`src/rtl/legv8_alu_arbiter_if.sv`:
```
// Bundle of requester, ALU-side and response signals for the LEGv8 ALU arbiter.
// The slave modport is the arbiter; the master is the surrounding environment.
interface legv8_alu_arbiter_if #(
  parameter int unsigned DATA_W = 64
);
  logic              r0_valid;
  logic              r0_ready;
  logic [1:0]        r0_aluop;
  logic [10:0]       r0_opcode;
  logic [DATA_W-1:0] r0_a;
  logic [DATA_W-1:0] r0_b;

  logic              r1_valid;
  logic              r1_ready;
  logic [1:0]        r1_aluop;
  logic [10:0]       r1_opcode;
  logic [DATA_W-1:0] r1_a;
  logic [DATA_W-1:0] r1_b;

  logic [1:0]        alu_aluop;
  logic [10:0]       alu_opcode;
  logic [DATA_W-1:0] alu_a;
  logic [DATA_W-1:0] alu_b;
  logic [DATA_W-1:0] alu_result;
  logic              alu_zero;

  logic              rsp_valid;
  logic              rsp_ready;
  logic              rsp_id;
  logic [DATA_W-1:0] rsp_data;
  logic              rsp_zero;
  logic              busy;

  modport master (
    output r0_valid, r0_aluop, r0_opcode, r0_a, r0_b,
    output r1_valid, r1_aluop, r1_opcode, r1_a, r1_b,
    output alu_result, alu_zero, rsp_ready,
    input  r0_ready, r1_ready,
    input  alu_aluop, alu_opcode, alu_a, alu_b,
    input  rsp_valid, rsp_id, rsp_data, rsp_zero, busy
  );

  modport slave (
    input  r0_valid, r0_aluop, r0_opcode, r0_a, r0_b,
    input  r1_valid, r1_aluop, r1_opcode, r1_a, r1_b,
    input  alu_result, alu_zero, rsp_ready,
    output r0_ready, r1_ready,
    output alu_aluop, alu_opcode, alu_a, alu_b,
    output rsp_valid, rsp_id, rsp_data, rsp_zero, busy
  );
endinterface

```
`src/rtl/legv8_alu_arbiter.sv`:
```
// Round-robin arbiter sharing one combinational LEGv8 ALU between two requesters.
// One operation in flight: accept (IDLE) -> ALU evaluates (EXEC) -> hold response (RESP).
module legv8_alu_arbiter #(
  parameter int unsigned DATA_W = 64
) (
  input  logic               clk,
  input  logic               reset,
  legv8_alu_arbiter_if.slave bus
);

  typedef enum logic [1:0] {
    StIdle,
    StExec,
    StResp
  } state_e;

  state_e            state_q, state_d;
  logic              last_served_q, last_served_d;
  logic              grant_id_q, grant_id_d;
  logic [1:0]        alu_aluop_q, alu_aluop_d;
  logic [10:0]       alu_opcode_q, alu_opcode_d;
  logic [DATA_W-1:0] alu_a_q, alu_a_d;
  logic [DATA_W-1:0] alu_b_q, alu_b_d;
  logic              rsp_id_q, rsp_id_d;
  logic [DATA_W-1:0] rsp_data_q, rsp_data_d;
  logic              rsp_zero_q, rsp_zero_d;

  logic is_idle;
  logic pick_r1;
  logic accept;

  assign is_idle = (state_q == StIdle);

  // Under contention the requester not served last wins; otherwise whoever is valid.
  assign pick_r1 = (bus.r0_valid && bus.r1_valid) ? ~last_served_q : bus.r1_valid;
  assign accept  = is_idle && (bus.r0_valid || bus.r1_valid);

  assign bus.r0_ready = is_idle && bus.r0_valid && !pick_r1;
  assign bus.r1_ready = is_idle && bus.r1_valid && pick_r1;

  always_comb begin
    state_d       = state_q;
    last_served_d = last_served_q;
    grant_id_d    = grant_id_q;
    alu_aluop_d   = alu_aluop_q;
    alu_opcode_d  = alu_opcode_q;
    alu_a_d       = alu_a_q;
    alu_b_d       = alu_b_q;
    rsp_id_d      = rsp_id_q;
    rsp_data_d    = rsp_data_q;
    rsp_zero_d    = rsp_zero_q;

    unique case (state_q)
      StIdle: begin
        if (accept) begin
          grant_id_d = pick_r1;
          // Only the winner's payload is sampled.
          if (pick_r1) begin
            alu_aluop_d  = bus.r1_aluop;
            alu_opcode_d = bus.r1_opcode;
            alu_a_d      = bus.r1_a;
            alu_b_d      = bus.r1_b;
          end else begin
            alu_aluop_d  = bus.r0_aluop;
            alu_opcode_d = bus.r0_opcode;
            alu_a_d      = bus.r0_a;
            alu_b_d      = bus.r0_b;
          end
          state_d = StExec;
        end
      end
      StExec: begin
        rsp_data_d    = bus.alu_result;
        rsp_zero_d    = bus.alu_zero;
        rsp_id_d      = grant_id_q;
        last_served_d = grant_id_q;
        state_d       = StResp;
      end
      StResp: begin
        if (bus.rsp_ready) begin
          state_d = StIdle;
        end
      end
      default: begin
        state_d = StIdle;
      end
    endcase
  end

  always_ff @(posedge clk) begin
    if (reset) begin
      state_q       <= StIdle;
      last_served_q <= 1'b1;
      grant_id_q    <= 1'b0;
      alu_aluop_q   <= '0;
      alu_opcode_q  <= '0;
      alu_a_q       <= '0;
      alu_b_q       <= '0;
      rsp_id_q      <= 1'b0;
      rsp_data_q    <= '0;
      rsp_zero_q    <= 1'b0;
    end else begin
      state_q       <= state_d;
      last_served_q <= last_served_d;
      grant_id_q    <= grant_id_d;
      alu_aluop_q   <= alu_aluop_d;
      alu_opcode_q  <= alu_opcode_d;
      alu_a_q       <= alu_a_d;
      alu_b_q       <= alu_b_d;
      rsp_id_q      <= rsp_id_d;
      rsp_data_q    <= rsp_data_d;
      rsp_zero_q    <= rsp_zero_d;
    end
  end

  assign bus.alu_aluop  = alu_aluop_q;
  assign bus.alu_opcode = alu_opcode_q;
  assign bus.alu_a      = alu_a_q;
  assign bus.alu_b      = alu_b_q;
  assign bus.rsp_valid  = (state_q == StResp);
  assign bus.rsp_id     = rsp_id_q;
  assign bus.rsp_data   = rsp_data_q;
  assign bus.rsp_zero   = rsp_zero_q;
  assign bus.busy       = !is_idle;

endmodule

```
`src/flat_wrapper.sv`:
```
// flat-port wrapper written by rule: the top's interface ports become plain ports
module legv8_alu_arbiter_flat 
#(
  parameter int unsigned DATA_W = 64
)
  (clk, reset, bus_r0_valid, bus_r0_aluop, bus_r0_opcode, bus_r0_a, bus_r0_b, bus_r1_valid, bus_r1_aluop, bus_r1_opcode, bus_r1_a, bus_r1_b, bus_alu_result, bus_alu_zero, bus_rsp_ready, bus_r0_ready, bus_r1_ready, bus_alu_aluop, bus_alu_opcode, bus_alu_a, bus_alu_b, bus_rsp_valid, bus_rsp_id, bus_rsp_data, bus_rsp_zero, bus_busy);
  legv8_alu_arbiter_if #(.DATA_W(DATA_W)) bus_i ();
  input  logic clk;
  input  logic reset;
  input wire logic [$bits(bus_i.r0_valid)-1:0] bus_r0_valid;
  input wire logic [$bits(bus_i.r0_aluop)-1:0] bus_r0_aluop;
  input wire logic [$bits(bus_i.r0_opcode)-1:0] bus_r0_opcode;
  input wire logic [$bits(bus_i.r0_a)-1:0] bus_r0_a;
  input wire logic [$bits(bus_i.r0_b)-1:0] bus_r0_b;
  input wire logic [$bits(bus_i.r1_valid)-1:0] bus_r1_valid;
  input wire logic [$bits(bus_i.r1_aluop)-1:0] bus_r1_aluop;
  input wire logic [$bits(bus_i.r1_opcode)-1:0] bus_r1_opcode;
  input wire logic [$bits(bus_i.r1_a)-1:0] bus_r1_a;
  input wire logic [$bits(bus_i.r1_b)-1:0] bus_r1_b;
  input wire logic [$bits(bus_i.alu_result)-1:0] bus_alu_result;
  input wire logic [$bits(bus_i.alu_zero)-1:0] bus_alu_zero;
  input wire logic [$bits(bus_i.rsp_ready)-1:0] bus_rsp_ready;
  output wire logic [$bits(bus_i.r0_ready)-1:0] bus_r0_ready;
  output wire logic [$bits(bus_i.r1_ready)-1:0] bus_r1_ready;
  output wire logic [$bits(bus_i.alu_aluop)-1:0] bus_alu_aluop;
  output wire logic [$bits(bus_i.alu_opcode)-1:0] bus_alu_opcode;
  output wire logic [$bits(bus_i.alu_a)-1:0] bus_alu_a;
  output wire logic [$bits(bus_i.alu_b)-1:0] bus_alu_b;
  output wire logic [$bits(bus_i.rsp_valid)-1:0] bus_rsp_valid;
  output wire logic [$bits(bus_i.rsp_id)-1:0] bus_rsp_id;
  output wire logic [$bits(bus_i.rsp_data)-1:0] bus_rsp_data;
  output wire logic [$bits(bus_i.rsp_zero)-1:0] bus_rsp_zero;
  output wire logic [$bits(bus_i.busy)-1:0] bus_busy;
  assign bus_i.r0_valid = bus_r0_valid;
  assign bus_i.r0_aluop = bus_r0_aluop;
  assign bus_i.r0_opcode = bus_r0_opcode;
  assign bus_i.r0_a = bus_r0_a;
  assign bus_i.r0_b = bus_r0_b;
  assign bus_i.r1_valid = bus_r1_valid;
  assign bus_i.r1_aluop = bus_r1_aluop;
  assign bus_i.r1_opcode = bus_r1_opcode;
  assign bus_i.r1_a = bus_r1_a;
  assign bus_i.r1_b = bus_r1_b;
  assign bus_i.alu_result = bus_alu_result;
  assign bus_i.alu_zero = bus_alu_zero;
  assign bus_i.rsp_ready = bus_rsp_ready;
  assign bus_r0_ready = bus_i.r0_ready;
  assign bus_r1_ready = bus_i.r1_ready;
  assign bus_alu_aluop = bus_i.alu_aluop;
  assign bus_alu_opcode = bus_i.alu_opcode;
  assign bus_alu_a = bus_i.alu_a;
  assign bus_alu_b = bus_i.alu_b;
  assign bus_rsp_valid = bus_i.rsp_valid;
  assign bus_rsp_id = bus_i.rsp_id;
  assign bus_rsp_data = bus_i.rsp_data;
  assign bus_rsp_zero = bus_i.rsp_zero;
  assign bus_busy = bus_i.busy;
  legv8_alu_arbiter #(.DATA_W(DATA_W)) u_core (.clk(clk), .reset(reset), .bus(bus_i));
endmodule
```
`config.mk`:
```
export PLATFORM = ihp-sg13g2
export DESIGN_NAME = legv8_alu_arbiter_flat
export DESIGN_NICKNAME = d
export VERILOG_FILES = /design/src/rtl/legv8_alu_arbiter_if.sv /design/src/rtl/legv8_alu_arbiter.sv /design/src/flat_wrapper.sv
export SDC_FILE = /design/constraint.sdc
export NUM_CORES = 1
export LEC_CHECK = 0
export BUFFER_PORTS_ARGS = -buffer_cell sg13g2_buf_2
export CAP_MARGIN = 20
export CORE_MARGIN = 25
export CORE_UTILIZATION = 50
export CTS_CLUSTER_DIAMETER = 100
export CTS_CLUSTER_SIZE = 6
export DETAILED_ROUTE_END_ITERATION = 8
export GPL_TIMING_DRIVEN = 1
export PLACE_DENSITY = 0.83
export SETUP_SLACK_MARGIN = 0.15
export SLEW_MARGIN = 20
export SYNTH_ARGS = -nofsm -noshare
export SYNTH_HDL_FRONTEND = slang
export SYNTH_SLANG_ARGS = --single-unit
```
`constraint.sdc`:
```
create_clock -name clk -period 1.1 [get_ports clk]
set_input_delay 0.11 -clock clk [delete_from_list [all_inputs] [get_ports clk]]
set_output_delay 0.11 -clock clk [all_outputs]
set_load 0.02 [all_outputs]
```
==> out/results.txt <==
The mean area per synthesized cell is 16.4 um2. The tree is rooted in a sg13g2_buf_8. The clock passes through at most 3 buffers. STA classifies the critical path startpoint as a register. The share of the core filled with cells was 0.907.

After detailed routing, the average wire length per cell comes to 46.3 um. The total power per unit cell area is 723 mW/mm2, and the first-pass detailed-route iteration total is 6. The number of warnings issued by yosys is 1, and the number of violations reported at the end of detailed-routing iteration 0 is 3335. The routed via count divided by cell count was 7.48; the wire length on Metal2 was 49200 um. Final cycle utilization of the critical path: 1.23.

For the sequential-to-total area share from yosys stat, the log shows 0.485. For the worst setup slack after placement, the log shows -0.0911 ns. The maximum fanout along the worst path came out at 6. For the number of slew-limit violations in the final report, the log shows 0. The count of antenna-violating nets left after detailed routing came out at 0. The number of antenna violations at the first check in global routing was 0. Data on the critical path is required at its endpoint by 1.24 ns. Setup repair after global routing could not meet its margin everywhere. Switching part of the total: 0.252. For the effective utilization at floorplan, the log shows 0.507. The clock group share of total power is 0.326.

The count of unique library cells instantiated by Yosys is 21, and the number of antenna cells inserted is 0. The combinational share of power is 0.248, and the final weighted congestion of routability-driven global placement is 0.649. Number of ports placed on the die boundary: 563. TritonCTS built the clock tree. The DRC violation count after routing is 0, and the post-synthesis instance area is 0.0213 mm2.

Measured along the y axis, the die boundary spans 256 um. The total length of routed wires was 116000 um. The tools report the tightest hold margin as 0.0177 ns.

The count of inserted tapcells was 0; the number of rows created at floorplan was 54. The largest net degree at the start of global routing was 9; the number of buffers added by the clock tree synthesis step was 45. The latest clock arrival within the worst-skew pair is 0.31 ns, and the flip-flop and latch count after synthesis is 211. The layout overhead on the synthesized area is 78.9%. Detailed placement ended at an HPWL of 62100 um.

The share of total power in sequential cells is 0.427, and the number of input and output port buffers inserted is 562. For the global-route usage over all layers, the log shows 0.203. After detailed routing, the Metal4 layer carries 24300 um of wire. The tools report the max-fanout violation count as 0. Share of cells above drive strength 1: 0.384. The path class of the tightest hold or removal check is in2reg. For the amount of wire on Metal3 after detailed routing, the log shows 41400 um. The tool flagged a number of max-cap violations equal to 0. Cell internal power was estimated by the tool at 20.6 mW.

The final layout contains 2852 nets. In this run, placement finished with an instance count of 2211. The leakage power of the design was 782 nW; the transition time at the pin with the least slew margin was 0.283 ns.

The floorplan step defined a die boundary enclosing 0.0658 mm2. The total number of clock tree sinks came out at 211. The final setup slack of the worst path is -0.254 ns.

Data arrives at the worst endpoint at 1.50 ns. The first global-routing pass estimated 147000 um of wire. For this design the total switching power over the nets is 6.95 mW. The worst path needs 1.35 ns of the cycle, external delays included. Critical path endpoint category: a register.

The tools report the final setup skew as 0.0153 ns. The checks that failed: negative setup slack. The tools report the CTS H-tree depth as 3. The relative slew slack was 0.887; the number of failing hold endpoints at the final stage was 0.

Clock-pin slew was measured on the worst setup and hold paths at 0.03 ns. The largest vdd supply drop is 25600 uV, and the floorplan die width is 256 um. The post-synthesis cell count is 1303. Static timing analysis puts the maximum clock frequency at 0.738 GHz.

Global routing finished with a remaining overflow of 0. Detailed routing inserted a total of 18719 vias. After routing, the total negative slack on setup checks comes to -12.71 ns.

Setup violations remaining at the end of the flow were counted as 143. For the via count of the first global-routing pass, the log shows 16615. The class of the most critical setup path is reg2reg. Once layout is complete, the cells apart from fillers number 2504. The region available for standard cell placement spans 0.0420 mm2.

The run finished, with violations left.
-- cell usage after synthesis --
cell	instances	share of area
sg13g2_dfrbpq_1	211	0.49
sg13g2_o21ai_1	142	0.060
sg13g2_buf_1	43	0.015
sg13g2_a221oi_1	282	0.19
sg13g2_nor3_1	1	0.00043
sg13g2_nand3_1	1	0.00043
sg13g2_inv_4	1	0.00051
sg13g2_buf_16	1	0.0021
sg13g2_inv_1	143	0.037
sg13g2_nor2b_1	2	0.00085
sg13g2_and2_1	142	0.060
sg13g2_inv_2	1	0.00034
sg13g2_nand2b_1	3	0.0013
sg13g2_nand2_1	134	0.046
sg13g2_buf_2	89	0.038
sg13g2_nor2_1	2	0.00068
sg13g2_buf_4	16	0.011
sg13g2_buf_8	17	0.019
sg13g2_nor2_2	2	0.0010
sg13g2_a21oi_1	69	0.029
sg13g2_tiehi	1	0.00034
-- logic make-up (layout without fill, tap and decap cells) --
family	count (synthesis)	count (layout)	share of synthesized area
AND/OR/NAND/NOR	287	287	0.111
other	1	211	0.000341
AO/OA/AOI/OAI	493	493	0.282
flip-flops	211	211	0.485
buffers and inverters	311	1302	0.122
-- power groups by stage --
stage	combinational (mW)	clock (mW)	sequential, mW
floorplan	1.81	0	12.1
global placement	4.14	0	11.7
detailed placement	4.25	0	11.7
CTS	5.78	8.55	11.6
global route	7.04	9.14	11.8
finish	6.82	8.98	11.8
-- cell type report --
type                    instances  area, um2
clock buffers                  49       2030
fillers                       849       3910
multi-input cells             780       8840
clock inverters                 2       16.3
inverters                     145        800
repair buffers               1106      14600
flip-flops and latches        211      10300
tie cells                     211       1530
-- through the flow --
step	total power, mW	area (um2)
finish	27.6	38100
CTS	26.0	37000
floorplan	13.9	22800
global route	28.0	38100
detailed placement	15.9	29600
global placement	15.8	29600
-- state kept, by name, indices dropped and copies added, names as in the netlist --
name	count
u_core.bus.alu_a	64
u_core.bus.alu_opcode	11
u_core.last_served_q	1
u_core.bus.rsp_zero	1
u_core.bus.rsp_data	64
u_core.bus.alu_b	64
u_core.bus.alu_aluop	2
u_core.grant_id_q	1
u_core.state_q	2
u_core.bus.rsp_id	1
-- worst max-delay path, stage by stage, from the launching register on --
cell and delay, ns:
sg13g2_dfrbpq_2 0.19, sg13g2_nor2_2 0.11, sg13g2_inv_2 0.05, sg13g2_buf_1 0.06
sg13g2_buf_2 0.08, sg13g2_buf_8 0.09, sg13g2_buf_8 0.08, sg13g2_buf_16 0.08
sg13g2_buf_16 0.07, sg13g2_a221oi_1 0.17, sg13g2_a221oi_1 0.20
-- cell usage in the layout (no fill, tap or decap), types with 94 or more instances in the layout --
master                Yosys  final
sg13g2_inv_1            143    142
sg13g2_dlygate4sd3_1      0    182
sg13g2_o21ai_1          142    142
sg13g2_dfrbpq_1         211    209
sg13g2_tiehi              1    211
sg13g2_buf_8             17    101
sg13g2_buf_1             43    128
sg13g2_a221oi_1         282    282
sg13g2_buf_16             1     94
sg13g2_buf_2             89    622
sg13g2_and2_1           142    141
-- per-layer routing --
layer / GRT usage / vias to the layer above / share of wire
Metal5: 0.00274 / - / 0.0095
Metal4: 0.0720 / 179 / 0.21
Metal3: 0.262 / 2613 / 0.36
Metal2: 0.512 / 8805 / 0.42
Metal1: - / 7122 / -
-- final timing paths --
check / start / endpoint / slack (ns) / cells after the start
worst max-delay path: u_core.state_q[1] / u_core.bus.alu_b[19] / -0.25 / 10
worst min-delay path: bus_r0_b[9] / u_core.bus.alu_b[9] / 0.02 / 3
worst max register to register: u_core.state_q[1] / u_core.bus.alu_b[19] / -0.25 / 10
worst min register to register: u_core.bus.alu_b[22] / u_core.bus.alu_b[22] / 0.31 / 2
-- repair_timing --
item                                    CTS  global route
pin swaps                               135            59
resized for setup                       186           158
hold endpoints to repair                181             1
hold buffers                            181             1
setup buffers                            38            22
endpoints found under the setup margin  186           215
(Power assumes the default switching activity.)
